<file path="config.mk">
export PLATFORM = ihp-sg13g2
export DESIGN_NAME = operand_feeder
export DESIGN_NICKNAME = d
export VERILOG_FILES = /design/src/rtl/newton_pkg.sv /design/src/rtl/operand_fifo.sv /design/src/rtl/operand_feeder.sv
export SDC_FILE = /design/constraint.sdc
export NUM_CORES = 1
export LEC_CHECK = 0
export ABC_AREA = 1
export BUFFER_PORTS_ARGS = -buffer_cell sg13g2_buf_2
export CORE_AREA = 20 20 116 119
export CTS_BUF_LIST = sg13g2_buf_4 sg13g2_buf_8
export CTS_CLUSTER_SIZE = 4
export DETAILED_ROUTE_END_ITERATION = 12
export DIE_AREA = 0 0 136 139
export MAX_ROUTING_LAYER = Metal4
export PLACE_DENSITY = 0.82
export SYNTH_ARGS = -nofsm -noshare
export SYNTH_HDL_FRONTEND = slang
export SYNTH_HIERARCHICAL = 1
export SYNTH_SLANG_ARGS = --single-unit
</file>
<file path="constraint.sdc">
create_clock -name clk -period 1.69 [get_ports clk]
set_input_delay 0 -clock clk [delete_from_list [all_inputs] [get_ports clk]]
set_output_delay 0 -clock clk [all_outputs]
set_load 0.1 [all_outputs]
</file>
<file path="src/rtl/newton_pkg.sv">
// newton_pkg: shared definitions for the operand feeder.
// Holds the default operand width and buffer depth, and the
// encoding of the feeder control states.
package newton_pkg;

    localparam int FEED_WIDTH_DEF = 2;
    localparam int FEED_DEPTH_DEF = 16;

    typedef enum logic [1:0] {
        ST_IDLE  = 2'b00,
        ST_SERVE = 2'b01,
        ST_DONE  = 2'b10
    } feed_state_e;

endpackage : newton_pkg

</file>
<file path="src/rtl/operand_fifo.sv">
// operand_fifo: DEPTH-entry FIFO buffer for multiplier operands.
// Ports:
//   clk, rst            - clock, synchronous active-high reset
//   push, push_data     - write request and data (ignored when full)
//   pop                 - remove the head entry (ignored when empty)
//   head                - current head entry (valid when !empty)
//   full, empty, count  - occupancy status; count spans 0..DEPTH
module operand_fifo #(
    parameter int WIDTH = 2,
    parameter int DEPTH = 16
) (
    input  logic                       clk,
    input  logic                       rst,
    input  logic                       push,
    input  logic [WIDTH-1:0]           push_data,
    input  logic                       pop,
    output logic [WIDTH-1:0]           head,
    output logic                       full,
    output logic                       empty,
    output logic [$clog2(DEPTH):0]     count
);

    localparam int PTR_W = $clog2(DEPTH);
    localparam int CNT_W = PTR_W + 1;

    logic [WIDTH-1:0] mem_q [DEPTH];
    logic [PTR_W-1:0] wr_ptr_q, wr_ptr_d;
    logic [PTR_W-1:0] rd_ptr_q, rd_ptr_d;
    logic [CNT_W-1:0] count_q, count_d;
    logic             do_push_s;
    logic             do_pop_s;

    assign full  = (count_q == CNT_W'(DEPTH));
    assign empty = (count_q == CNT_W'(0));
    assign count = count_q;
    assign head  = mem_q[rd_ptr_q];

    // Next pointer/count values; pointers wrap naturally at DEPTH.
    always_comb begin
        do_push_s = push && !full;
        do_pop_s  = pop && !empty;
        wr_ptr_d  = wr_ptr_q;
        rd_ptr_d  = rd_ptr_q;
        count_d   = count_q;
        if (do_push_s) begin
            wr_ptr_d = wr_ptr_q + PTR_W'(1);
        end else begin
            wr_ptr_d = wr_ptr_q;
        end
        if (do_pop_s) begin
            rd_ptr_d = rd_ptr_q + PTR_W'(1);
        end else begin
            rd_ptr_d = rd_ptr_q;
        end
        if (do_push_s && !do_pop_s) begin
            count_d = count_q + CNT_W'(1);
        end else if (do_pop_s && !do_push_s) begin
            count_d = count_q - CNT_W'(1);
        end else begin
            count_d = count_q;
        end
    end

    // Pointer and occupancy registers.
    always_ff @(posedge clk) begin
        if (rst) begin
            wr_ptr_q <= PTR_W'(0);
            rd_ptr_q <= PTR_W'(0);
            count_q  <= CNT_W'(0);
        end else begin
            wr_ptr_q <= wr_ptr_d;
            rd_ptr_q <= rd_ptr_d;
            count_q  <= count_d;
        end
    end

    // Storage array; contents need no reset since occupancy gates reads.
    always_ff @(posedge clk) begin
        if (do_push_s) begin
            mem_q[wr_ptr_q] <= push_data;
        end
    end

endmodule : operand_fifo

</file>
<file path="src/rtl/operand_feeder.sv">
// operand_feeder: buffers operands while IDLE, then feeds them one per
// read-indicator request to a multiplier while SERVE, ending in DONE.
// Ports:
//   clk, rst               - clock, synchronous active-high reset
//   load_valid/data/ready  - operand load handshake (accepted only in IDLE)
//   start                  - IDLE->SERVE (if operands exist), DONE->IDLE
//   ri                     - multiplier request for the next operand
//   x_value, x_valid       - registered operand and its one-cycle update pulse
//   served_cnt             - operands served since the last accepted start
//   underflow              - sticky: ri arrived in DONE with nothing left
//   busy, done             - state indicators for SERVE and DONE
module operand_feeder
    import newton_pkg::*;
#(
    parameter int WIDTH = FEED_WIDTH_DEF,
    parameter int DEPTH = FEED_DEPTH_DEF
) (
    input  logic                       clk,
    input  logic                       rst,
    input  logic                       load_valid,
    input  logic [WIDTH-1:0]           load_data,
    output logic                       load_ready,
    input  logic                       start,
    input  logic                       ri,
    output logic [WIDTH-1:0]           x_value,
    output logic                       x_valid,
    output logic [$clog2(DEPTH):0]     served_cnt,
    output logic                       underflow,
    output logic                       busy,
    output logic                       done
);

    localparam int CNT_W = $clog2(DEPTH) + 1;

    feed_state_e      state_q, state_d;
    logic [WIDTH-1:0] x_value_q, x_value_d;
    logic             x_valid_q, x_valid_d;
    logic [CNT_W-1:0] served_cnt_q, served_cnt_d;
    logic             underflow_q, underflow_d;

    logic             push_s;
    logic             pop_s;
    logic             load_ready_s;
    logic [WIDTH-1:0] fifo_head_s;
    logic             fifo_full_s;
    logic             fifo_empty_s;
    logic [CNT_W-1:0] fifo_count_s;

    operand_fifo #(
        .WIDTH (WIDTH),
        .DEPTH (DEPTH)
    ) u_fifo (
        .clk       (clk),
        .rst       (rst),
        .push      (push_s),
        .push_data (load_data),
        .pop       (pop_s),
        .head      (fifo_head_s),
        .full      (fifo_full_s),
        .empty     (fifo_empty_s),
        .count     (fifo_count_s)
    );

    // Control FSM: next state, buffer strobes and next output values.
    always_comb begin
        state_d      = state_q;
        x_value_d    = x_value_q;
        x_valid_d    = 1'b0;
        served_cnt_d = served_cnt_q;
        underflow_d  = underflow_q;
        push_s       = 1'b0;
        pop_s        = 1'b0;
        load_ready_s = 1'b0;
        case (state_q)
            ST_IDLE: begin
                load_ready_s = !fifo_full_s;
                push_s       = load_valid && load_ready_s;
                // A same-cycle load counts toward the non-empty test.
                if (start && (!fifo_empty_s || push_s)) begin
                    state_d      = ST_SERVE;
                    served_cnt_d = CNT_W'(0);
                    underflow_d  = 1'b0;
                end else begin
                    state_d = ST_IDLE;
                end
            end
            ST_SERVE: begin
                if (ri && !fifo_empty_s) begin
                    pop_s        = 1'b1;
                    x_value_d    = fifo_head_s;
                    x_valid_d    = 1'b1;
                    served_cnt_d = served_cnt_q + CNT_W'(1);
                    // Last entry leaving: buffer is empty after this edge.
                    if (fifo_count_s == CNT_W'(1)) begin
                        state_d = ST_DONE;
                    end else begin
                        state_d = ST_SERVE;
                    end
                end else begin
                    state_d = ST_SERVE;
                end
            end
            ST_DONE: begin
                if (ri) begin
                    underflow_d = 1'b1;
                end else begin
                    underflow_d = underflow_q;
                end
                if (start) begin
                    state_d = ST_IDLE;
                end else begin
                    state_d = ST_DONE;
                end
            end
            default: begin
                state_d = ST_IDLE;
            end
        endcase
    end

    // State and output registers.
    always_ff @(posedge clk) begin
        if (rst) begin
            state_q      <= ST_IDLE;
            x_value_q    <= WIDTH'(0);
            x_valid_q    <= 1'b0;
            served_cnt_q <= CNT_W'(0);
            underflow_q  <= 1'b0;
        end else begin
            state_q      <= state_d;
            x_value_q    <= x_value_d;
            x_valid_q    <= x_valid_d;
            served_cnt_q <= served_cnt_d;
            underflow_q  <= underflow_d;
        end
    end

    assign load_ready = load_ready_s;
    assign x_value    = x_value_q;
    assign x_valid    = x_valid_q;
    assign served_cnt = served_cnt_q;
    assign underflow  = underflow_q;
    assign busy       = (state_q == ST_SERVE);
    assign done       = (state_q == ST_DONE);

endmodule : operand_feeder

</file>
==> qor.txt, run 1 <==
Yosys cell types: 26
CP delay by family, top: simple AND/OR/NAND/NOR gates
crit path time final: 1.50 ns
port bufs: 18
fmax: 667 MHz
Num CTS Buffers: 17
Die Y-Extent: 139 µm
clock buffer depth: 2
WS Path Type: flip-flop to flip-flop
Comb pwr share: 21.6%
DR pass1 iterations: 4
xor and xnor area share after synthesis: 0.787%
Detailed Route WL: 8900 µm
Area Overhead vs Synth: 20.5%
CTS clock-pin slew for the worst setup and hold paths: 0.03 ns
Worst Clk Skew: 0.00578 ns
setup tns final: 0 ns
Taps Inserted: 0
Simple-Gate Fraction of Synth Area: 28.0%
Via density: 5.35
Reg2Reg Launch Point: u_fifo/count[0]
Cell Pwr Density: 657 mW/mm²
CP most frequent cell: inv_1
WL Metal4: 257 µm
Initial DRC Count: 215
Yosys reg bits: 60
Final Cycle Share: 88.7%
Synth Warn #: 4
io pins: 19
gpl congestion: 0.565
Psw: 1.13 mW
Synth Instances: 373
mapped cell area: 0.00553 mm²
Commonest cells post-synth: 74 x nand2_1, 60 x dfrbpq_1, 43 x o21ai_1
actual slew at the worst max-slew pin: 0.228 ns
worst path buffer plus inverter count: 6
hold_sp: load_valid
Crit. End Element: flip-flop
H-tree depth: 4
wire length per cell: 18.5 µm
top cell type's share of synthesized area: 53.1%
share of cells above drive strength 1: 13.8%
Cell Chain, Critical Path: nor2_2 -> nand3_1 -> inv_1 -> nor2_1 -> nand2_2 -> inv_1 -> nand2_2 -> inv_1 -> nand2_1 -> inv_1 -> nand2_1 -> inv_1 -> nand2_1 -> inv_1 -> o21ai_1 -> a21oi_1
Initial Util: 61.3%
Die W: 136 µm
first-pass GRT wire length: 14600 µm
Vias: 2568
failing checks: fanout limit
Critical Path RT: 1.89 ns
top-count cell post-synth: nand2_1
largest net degree at the start of global routing: 17
Worst Setup SP: u_fifo/count[0]
total power: 4.38 mW
Max-Cap Viols: 0
post-synth top area cell: dfrbpq_1
Metal3 Wirelength: 3760 µm
clock sinks: 60
Final HPWL DP: 6670 µm
status: complete, but fails checks
main combinational cell family by area after synthesis: simple AND/OR/NAND/NOR gates
critical path's largest stage delay: 0.25 ns
DRC: 0
Cell Int Power: 3.25 mW
GRT Total Usage: 9.61%
CTS tree: built
Max Slew Vio Count: 0
CP max FO: 6
Final ANT Viol Nets: 0
Net Sw Frac: 25.7%
worst-skew pair later-pin latency: 0.33 ns
final setup vio count: 0
Cell Rows: 25
Synth Flop Type: dfrbpq_1
post-synthesis mux area share: 0%
Lkg Pwr: 184 nW
Worst Hold Class: primary input to flip-flop
cts repair resizes: 0
Core Region: 0.00903 mm²
initial antenna violation count: 0
WL Metal2: 4880 µm
Seq pwr share: 52.8%
post-layout net count: 485
Clock power frac: 25.6%
Mean Syn Cell Area: 14.8 µm²
RSZ-0062 raised after global routing: no
die area: 0.0189 mm²
Root Buffer Master: buf_4
final hold violation count: 0
synth top area cells: dfrbpq_1 53%, nand2_1 9.7%, o21ai_1 7.1%, a21oi_1 4.8%, nand3_1 4.1%
number of global-route vias before repair: 2591
Antenna Cells: 0
GR Overflow Total: 0
Worst path slowest cell: dfrbpq_1
Seq/Total Area, Yosys: 53.1%
compound-cell area share of the yosys netlist: 12.5%
Startpoint Class: flip-flop
Critical Path AT: 1.70 ns
max-fanout violation count: 1
Max VDD drop: 9.94 mV
Slew HR: 90.9%
stage by stage:
stage	instances	hold slack [ns]	cell area [µm²]	setup slack (ns)	util (%)
finish	480	0.0404	6660	0.190	73.8
global route	480	0.0348	6660	0.0260	73.8
CTS	479	0.0299	6660	0.125	73.7
detailed placement	451	0.128	6130	0.145	67.9
global placement	451	0.127	6130	0.231	67.9
floorplan	431	0.0527	5950	0.0928	-
sequential cells by signal, indices dropped and copies added (netlist names), named ones only:
name,count
u_fifo/wr_ptr_q,4
x_valid,1
u_fifo/rd_ptr_q,4
u_fifo/count,5
served_cnt,5
x_value,2
state_q,2
u_fifo/mem_q,32
underflow,1
path summary, 6_finish.rpt:
path / endpoint / slack (ns) / depth (start not counted)
setup / recovery: u_fifo/rd_ptr_q[3] / 0.19 / 16
hold / removal: state_q[0] / 0.04 / 5
setup reg to reg: u_fifo/rd_ptr_q[3] / 0.19 / 16
hold reg to reg: flip-flop / 0.29 / 1
area by class of cell:
type	instances	area (µm²)
Clock buffer	17	392
Sequential cell	60	2940
Fill cell	412	2360
Clock inverter	4	21.8
Multi-Input combinational cell	261	2280
Tie cell	60	435
Inverter	43	241
Timing Repair Buffer	35	350
layout by cell type, fill, tap and decap left out, types with 15 or more instances in the layout:
cell	n
nand3_1	25
tiehi	60
buf_8	16
o21ai_1	43
a21oi_1	29
nand2_1	74
inv_1	45
nor2_1	30
nand2_2	15
buf_2	18
dfrbpq_1	60
tightest hold or removal path: stages:
cell,delay (ns)
buf_2,0.06
nand2_1,0.05
nand2_1,0.09
nand2_2,0.08
a21oi_1,0.06
metal layers:
| metal | up-vias | part of all wire, % | track usage, % |
|---|---|---|---|
| Metal5 | - | 0 | - |
| Metal4 | 0 | 2.9 | 0.243 |
| Metal3 | 42 | 42 | 10.9 |
| Metal1 | 1404 | - | - |
| Metal2 | 1122 | 55 | 17.3 |
kinds of logic (layout without fill, tap and decap cells):
kind of cell | after synthesis | in the layout
other cells | 2 | 60
flops | 60 | 60
buf+inv | 50 | 99
xor+xnor | 3 | 3
compound gates | 75 | 75
simple gates | 183 | 183
repair_timing:
action / 4_1_cts / 5_1_grt
hold endpoints to repair: 13 / 0
setup buffers: 0 / 1
endpoints found under the setup margin: 0 / 2
hold buffers: 7 / 0
power groups by stage:
stage / clock network (mW) / registers, mW / logic [mW]
after floorplan: 0 / 2.36 / 0.710
after global placement: 0 / 2.32 / 0.906
after detailed placement: 0 / 2.33 / 0.927
after CTS: 1.14 / 2.31 / 0.940
after global routing: 1.21 / 2.33 / 1.05
final: 1.12 / 2.31 / 0.946
Note: power is estimated with default switching activity, not from simulation.
==> run 2: changes to the inputs <==
--- a/config.mk
+++ b/config.mk
@@ -7,13 +7,15 @@
 export LEC_CHECK = 0
 export ABC_AREA = 1
 export BUFFER_PORTS_ARGS = -buffer_cell sg13g2_buf_2
-export CORE_AREA = 20 20 116 119
+export CELL_PAD_IN_SITES_DETAIL_PLACEMENT = 1
+export CELL_PAD_IN_SITES_GLOBAL_PLACEMENT = 1
+export CORE_AREA = 20 20 128 131
 export CTS_BUF_LIST = sg13g2_buf_4 sg13g2_buf_8
 export CTS_CLUSTER_SIZE = 4
 export DETAILED_ROUTE_END_ITERATION = 12
-export DIE_AREA = 0 0 136 139
+export DIE_AREA = 0 0 148 151
 export MAX_ROUTING_LAYER = Metal4
-export PLACE_DENSITY = 0.82
+export PLACE_DENSITY = 0.81
 export SYNTH_ARGS = -nofsm -noshare
 export SYNTH_HDL_FRONTEND = slang
 export SYNTH_HIERARCHICAL = 1
==> qor.txt, run 2 (synthesized netlist as in run 1, its figures left out) <==
status: complete, but fails checks
failing checks: fanout limit
Cell Chain, Critical Path: nor2_2 -> nand3_1 -> inv_1 -> nor2_1 -> nand2_2 -> inv_1 -> nand2_2 -> inv_1 -> nand2_1 -> inv_2 -> nand2_1 -> inv_1 -> nand2_1 -> inv_1 -> o21ai_1 -> a21oi_2
Max Slew Vio Count: 0 (unchanged)
first-pass GRT wire length: 17300 µm (+19%)
max-fanout violation count: 1 (unchanged)
Num CTS Buffers: 17 (unchanged)
Via density: 5.48 (+2.4%)
Initial DRC Count: 123 (-43%)
Area Overhead vs Synth: 20.0%
die area: 0.0223 mm² (+18%)
RSZ-0062 raised after global routing: no
CTS tree: built
post-layout net count: 482 (-0.62%)
Antenna Cells: 0 (unchanged)
initial antenna violation count: 0 (unchanged)
WS Path Type: flip-flop to flip-flop
Initial Util: 48.6% (-13 points)
postcts setup bufs: 0 (unchanged)
Worst Hold Class: primary input to flip-flop
largest net degree at the start of global routing: 17 (unchanged)
Final Cycle Share: 90.8% (+2.0 points)
CP most frequent cell: inv_1
clock sinks: 60 (unchanged)
Worst path slowest cell: dfrbpq_2
max FFs per register: 32 (unchanged)
final hold violation count: 0 (unchanged)
commonest non-fill, non-tap cell in the layout: nand2_1
io pins: 19 (unchanged)
final setup vio count: 0 (unchanged)
Crit. End Element: flip-flop
Final HPWL DP: 7890 µm (+18%)
Cell Pwr Density: 669 mW/mm² (+1.8%)
fin cells: 477 (-0.63%)
Final ANT Viol Nets: 0 (unchanged)
setup tns final: 0 ns (unchanged)
crit path time final: 1.53 ns (+0.0345 ns)
worst hold slack: 0.0597 ns (+0.0193 ns)
Critical Path RT: 1.89 ns (about the same)
Worst Clk Skew: 0.00398 ns (-0.00180 ns)
worst r2r path cells: 16 (unchanged)
CTS clock-pin slew for the worst setup and hold paths: 0.03 ns (about the same)
most frequent cells in the layout: 74 x nand2_1, 60 x tiehi, 56 x dfrbpq_1, 44 x inv_1, 43 x o21ai_1
Startpoint Class: flip-flop
actual slew at the worst max-slew pin: 0.254 ns (+0.0254 ns)
Die Y-Extent: 151 µm (+8.6%)
critical path's largest stage delay: 0.23 ns (-0.02 ns)
placed cells: 451 (unchanged)
Biggest register: u_fifo/mem_q
worst-skew pair later-pin latency: 0.33 ns (about the same)
Vias: 2613 (+1.8%)
DR pass1 iterations: 4 (unchanged)
Root Buffer Master: buf_4
Cell Rows: 28 (+12%)
dpl ws: 0.0896 ns (-0.0550 ns)
Critical Path AT: 1.73 ns (+0.03 ns)
worst hold stages: 5 (unchanged)
Max-Cap Viols: 0 (unchanged)
DRC: 0 (unchanged)
port bufs: 18 (unchanged)
Lkg Pwr: 281 nW (+53%)
Detailed Route WL: 10600 µm (+19%)
Final WS setup: 0.156 ns (-0.0345 ns)
H-tree depth: 4 (unchanged)
Max VDD drop: 13.9 mV (+40%)
fmax: 652 MHz (-2.2%)
GR Overflow Total: 0 (unchanged)
clock buffer depth: 2 (unchanged)
Core Region: 0.0114 mm² (+26%)
CP max FO: 6 (unchanged)
Die W: 148 µm (+8.8%)
share of cells above drive strength 1: 15.1% (+1.3 points)
number of global-route vias before repair: 2791 (+7.7%)
Taps Inserted: 0 (unchanged)
wire length per cell: 22.2 µm (+20%)
GRT Total Usage: 9.81% (+0.20 points)
gpl congestion: 0.554 (-2.0%)
Slew HR: 89.9% (-1.0 points)
-- run 2: changes by cell type in the layout (fill, tap and decap cells not counted), sizes merged --
cell / before / now
dlygate4sd3: 7 / 5
buf: 45 / 44
-- run 2: metal layers --
layer,part of all wire (%),vias up,routed length (µm),GRT usage [%]
Metal3,41,18,4320,10.0
Metal5,0,-,0,-
Metal4,0.54,0,57,0
Metal1,-,1404,-,-
Metal2,59,1191,6220,19.3
-- run 2: power breakdown --
group / internal, mW / total, mW / switching [mW]
Clock: 0.719 / 1.14 / 0.420
Sequential: 2.21 / 2.32 / 0.115
Combinational: 0.333 / 0.981 / 0.648
-- run 2: stage by stage --
| stage | utilization [%] | instance area [µm²] | total power, mW |
|---|---|---|---|
| 2_1_floorplan | - | 5950 | 3.07 |
| 3_3_place_gp | 53.9 | 6130 | 3.26 |
| 3_5_place_dp | 53.9 | 6130 | 3.29 |
| 4_1_cts | 58.2 | 6620 | 4.46 |
| 5_1_grt | 58.3 | 6640 | 4.64 |
| 6_report | 58.3 | 6640 | 4.44 |
-- run 2: repair_timing --
action | 4_1_cts | 5_1_grt
gates resized for setup | 0 | 6
hold buffers | 5 | 0
setup endpoints to repair | 0 | 2
endpoints found under the hold margin | 16 | 0
-- run 2: layout make-up --
| class | count | area [µm²] |
|---|---|---|
| multi-input combinational | 261 | 2290 |
| sequential | 60 | 2950 |
| fill | 788 | 4740 |
| timing repair buffer | 32 | 310 |
| clock inverter | 4 | 21.8 |
| tie | 60 | 435 |
| inverter | 43 | 243 |
| clock buffer | 17 | 392 |
-- run 2: path summary, 6_finish.rpt --
kind	from	end	slack (ns)
worst min register to register	x_value[0]	x_value[0]	0.29
worst max-delay path	u_fifo/count[0]	u_fifo/rd_ptr_q[3]	0.16
worst max register to register	u_fifo/count[0]	u_fifo/rd_ptr_q[3]	0.16
worst min-delay path	load_valid	state_q[0]	0.06
-- run 2: worst max-delay path, delay by kind of cell, from the launching register on --
kind,cells,cell delay (ns)
buffers and inverters,6,0.42
DFF,1,0.23
AOI/OAI and AO/OA,2,0.19
and+or+nand+nor,8,0.57
==> run 3: changes to the inputs <==
--- a/config.mk
+++ b/config.mk
@@ -5,17 +5,17 @@
 export SDC_FILE = /design/constraint.sdc
 export NUM_CORES = 1
 export LEC_CHECK = 0
-export ABC_AREA = 1
+export ABC_AREA = 0
 export BUFFER_PORTS_ARGS = -buffer_cell sg13g2_buf_2
 export CELL_PAD_IN_SITES_DETAIL_PLACEMENT = 1
 export CELL_PAD_IN_SITES_GLOBAL_PLACEMENT = 1
-export CORE_AREA = 20 20 128 131
+export CORE_AREA = 20 20 126 129
 export CTS_BUF_LIST = sg13g2_buf_4 sg13g2_buf_8
 export CTS_CLUSTER_SIZE = 4
 export DETAILED_ROUTE_END_ITERATION = 12
-export DIE_AREA = 0 0 148 151
+export DIE_AREA = 0 0 146 149
 export MAX_ROUTING_LAYER = Metal4
-export PLACE_DENSITY = 0.81
+export PLACE_DENSITY = 0.82
 export SYNTH_ARGS = -nofsm -noshare
 export SYNTH_HDL_FRONTEND = slang
 export SYNTH_HIERARCHICAL = 1
==> qor.txt, run 3 <==
actual slew at the worst max-slew pin: 0.346 ns (+0.0917 ns)
Commonest cells post-synth: 60 x dfrbpq_1, 36 x mux2_1, 19 x nor2_1
H-tree depth: 4 (unchanged)
Detailed Route WL: 10100 µm (-5.0%)
Mean Syn Cell Area: 20.3 µm² (+37%)
Yosys reg bits: 60 (unchanged)
Area Overhead vs Synth: 19.5%
synth top area cells: dfrbpq_1 52%, mux2_1 12%, mux4_1 5.4%, a21oi_1 2.6%, nor2_1 2.4%
Taps Inserted: 0 (unchanged)
max FFs per register: 32 (unchanged)
DR pass1 iterations: 4 (unchanged)
post-synth top area cell: dfrbpq_1
Cell Pwr Density: 522 mW/mm² (-22%)
Final Cycle Share: 92.3% (+1.5 points)
WL Metal2: 5940 µm (-4.4%)
worst r2r path cells: 10 (-6)
WL Metal4: 82 µm (+44%)
share of cells above drive strength 1: 13.4% (-1.7 points)
placed cells: 368 (-18%)
area of the multi-input gates: 0.00241 mm² (+5.3%)
Slew HR: 86.2% (-3.7 points)
clock buffer depth: 2 (unchanged)
final hold violation count: 0 (unchanged)
crit path time final: 1.56 ns (+0.0259 ns)
Vias: 2256 (-14%)
Cell Rows: 28 (unchanged)
post-layout util: 60.6% (+2.3 points)
clock sinks: 60 (unchanged)
DRC: 0 (unchanged)
Synth Flop Type: dfrbpq_1
GR Metal2 Demand/Resource: 18.8% (-0.56 points)
CTS tree: built
Via density: 5.70 (+4.0%)
CP most frequent cell: nor3_1
Antenna Cells: 0 (unchanged)
final setup vio count: 0 (unchanged)
post-layout net count: 401 (-17%)
Die Y-Extent: 149 µm (-1.3%)
port bufs: 18 (unchanged)
number of global-route vias before repair: 2501 (-10%)
reg2reg setup slack: 0.13 ns (-0.03 ns)
mapped cell area: 0.00567 mm² (+2.5%)
Max VDD drop: 7.25 mV (-48%)
gpl congestion: 0.556 (+0.34%)
failing checks: fanout limit
status: complete, but fails checks
Filler cells: 701 (-11%)
GR Overflow Total: 0 (unchanged)
Worst R2R End: u_fifo/count[1]
Worst Hold Class: primary input to flip-flop
Max-Cap Viols: 0 (unchanged)
initial antenna violation count: 0 (unchanged)
Yosys cell types: 40 (+54%)
critical path's largest stage delay: 0.21 ns (-0.02 ns)
GRT Total Usage: 9.52% (-0.29 points)
Cell Chain, Critical Path: or4_1 -> buf_1 -> nor2_1 -> nor2b_2 -> nand2_2 -> inv_2 -> nand2b_1 -> nor3_1 -> nor3_1 -> mux2_1
CTS clock-pin slew for the worst setup and hold paths: 0.03 ns (about the same)
hold_sp: load_valid
setup tns final: 0 ns (unchanged)
Critical Path RT: 1.91 ns (+0.02 ns)
Reg2Reg Launch Point: u_fifo/count[1]
top-count cell post-synth: dfrbpq_1
largest net degree at the start of global routing: 17 (unchanged)
Synth Warn #: 4 (unchanged)
worst hold stages: 5 (unchanged)
die area: 0.0218 mm² (-2.7%)
register area: 0.00294 mm² (-0.25%)
Initial Util: 50.7% (+2.1 points)
Initial DRC Count: 124 (+0.81%)
Final ANT Viol Nets: 0 (unchanged)
Synth Instances: 279 (-25%)
Biggest register: u_fifo/mem_q
Critical Path AT: 1.78 ns (+0.05 ns)
Metal3 Wirelength: 4040 µm (-6.5%)
Root Buffer Master: buf_4
worst-skew pair later-pin latency: 0.33 ns (about the same)
io pins: 19 (unchanged)
fmax: 641 MHz (-1.7%)
Num CTS Buffers: 17 (unchanged)
top cell type's share of synthesized area: 51.9% (-1.3 points)
Core Region: 0.0112 mm² (-1.8%)
Worst Clk Skew: 0.00417 ns (+0.000191 ns)
global routing usage on Metal3: 9.70% (-0.33 points)
fin cells: 396 (-17%)
most frequent cells in the layout: 60 x dfrbpq_1, 60 x tiehi, 36 x mux2_1, 28 x buf_1, 19 x nor2_1
Die W: 146 µm (-1.4%)
Max Slew Vio Count: 0 (unchanged)
WS Path Type: flip-flop to flip-flop
Most Crowded Layer GR: Metal2
Startpoint Class: flip-flop
Worst path slowest cell: or4_1
RSZ-0062 raised after global routing: no
routing usage on Metal4: 0.0218% (+0.022 points)
wire length per cell: 25.4 µm (+14%)
hold worst-path end: state_q[0]
max-fanout violation count: 1 (unchanged)
Final HPWL DP: 7460 µm (-5.5%)
CP max FO: 7 (+1)
first-pass GRT wire length: 16300 µm (-5.5%)
Crit. End Element: flip-flop
Seq/Total Area, Yosys: 51.9% (-1.3 points)
Lkg Pwr: 273 nW (-2.8%)
==> run 3: cell types whose count changed in the layout (fill, tap and decap cells not counted), sizes merged, moves of 6 or more <==
cell	change
nor2	-16
nand2	-74
a21oi	-15
nand4	+9
buf	+20
o21ai	-33
mux4	+8
nor2b	-6
inv	-27
nand3	-15
mux2	+37
==> run 3: layout make-up <==
class	instances	area share [%]
Clock buffer	17	5.79
Clock inverter	4	0.321
Inverter	16	1.39
Multi-Input combinational cell	186	35.6
Sequential cell	60	43.4
Tie cell	60	6.43
Timing Repair Buffer	53	7.07
==> run 3: report_power, final <==
part / total [mW] / switching, mW / internal (mW)
Combinational: 0.325 / 0.183 / 0.142
Clock: 1.12 / 0.402 / 0.719
Sequential: 2.09 / 0.0364 / 2.05
Total: 3.53 / 0.622 / 2.91
==> run 3: worst max-delay path by stage <==
stage / slack, ns / to / from
finish: 0.13 / u_fifo/count[1] / u_fifo/count[1]
global route: 0.001 / u_fifo/count[2] / u_fifo/count[1]
CTS: 0.01 / u_fifo/mem_q[13][1] / u_fifo/count[1]
detailed placement: 0.04 / u_fifo/mem_q[13][1] / u_fifo/count[1]
global placement: 0.16 / u_fifo/count[2] / u_fifo/count[1]
floorplan: 0.14 / u_fifo/mem_q[13][0] / u_fifo/count[1]
==> run 3: kinds of logic after synthesis <==
| kind of cell | count (synthesis) | share of synthesized area [%] |
|---|---|---|
| AOI/OAI and AO/OA | 33 | 5.70 |
| xor gates and xnor gates | 8 | 2.05 |
| buffers and inverters | 31 | 5.44 |
| DFF | 60 | 51.9 |
| muxes | 45 | 17.3 |
| other | 2 | 0.256 |
| and+or+nand+nor | 100 | 17.4 |
==> run 3: repair_timing <==
item                                    in CTS  in global routing
endpoints found under the setup margin       0                 18
hold endpoints to repair                    24                  0
setup buffers                                0                  1
resized for setup                            0                  1
hold buffers                                 6                  0
==> run 3: layer usage <==
layer   share of wire [%]  vias up
Metal1                  -     1225
Metal2                 59     1018
Metal3                 40       13
Metal4               0.81        0
Metal5                  0        -
==> run 3: per-stage QoR <==
stage | area (µm²) | total power, mW | worst slack [ns] | hold WS, ns
floorplan | 6090 | 2.34 | 0.141 | 0.0527
global placement | 6240 | 2.40 | 0.157 | 0.188
detailed placement | 6240 | 2.42 | 0.0415 | 0.196
CTS | 6750 | 3.55 | 0.0114 | 0.0846
global route | 6770 | 3.65 | 0.00136 | 0.107
finish | 6770 | 3.53 | 0.130 | 0.0998
==> run 3: critical path: cells and delay by family, from the launching register on <==
kind | cells | cell delay (ns)
AND/OR/NAND/NOR | 7 | 0.83
multiplexers | 1 | 0.19
buffers and inverters | 2 | 0.21
flip-flops | 1 | 0.19
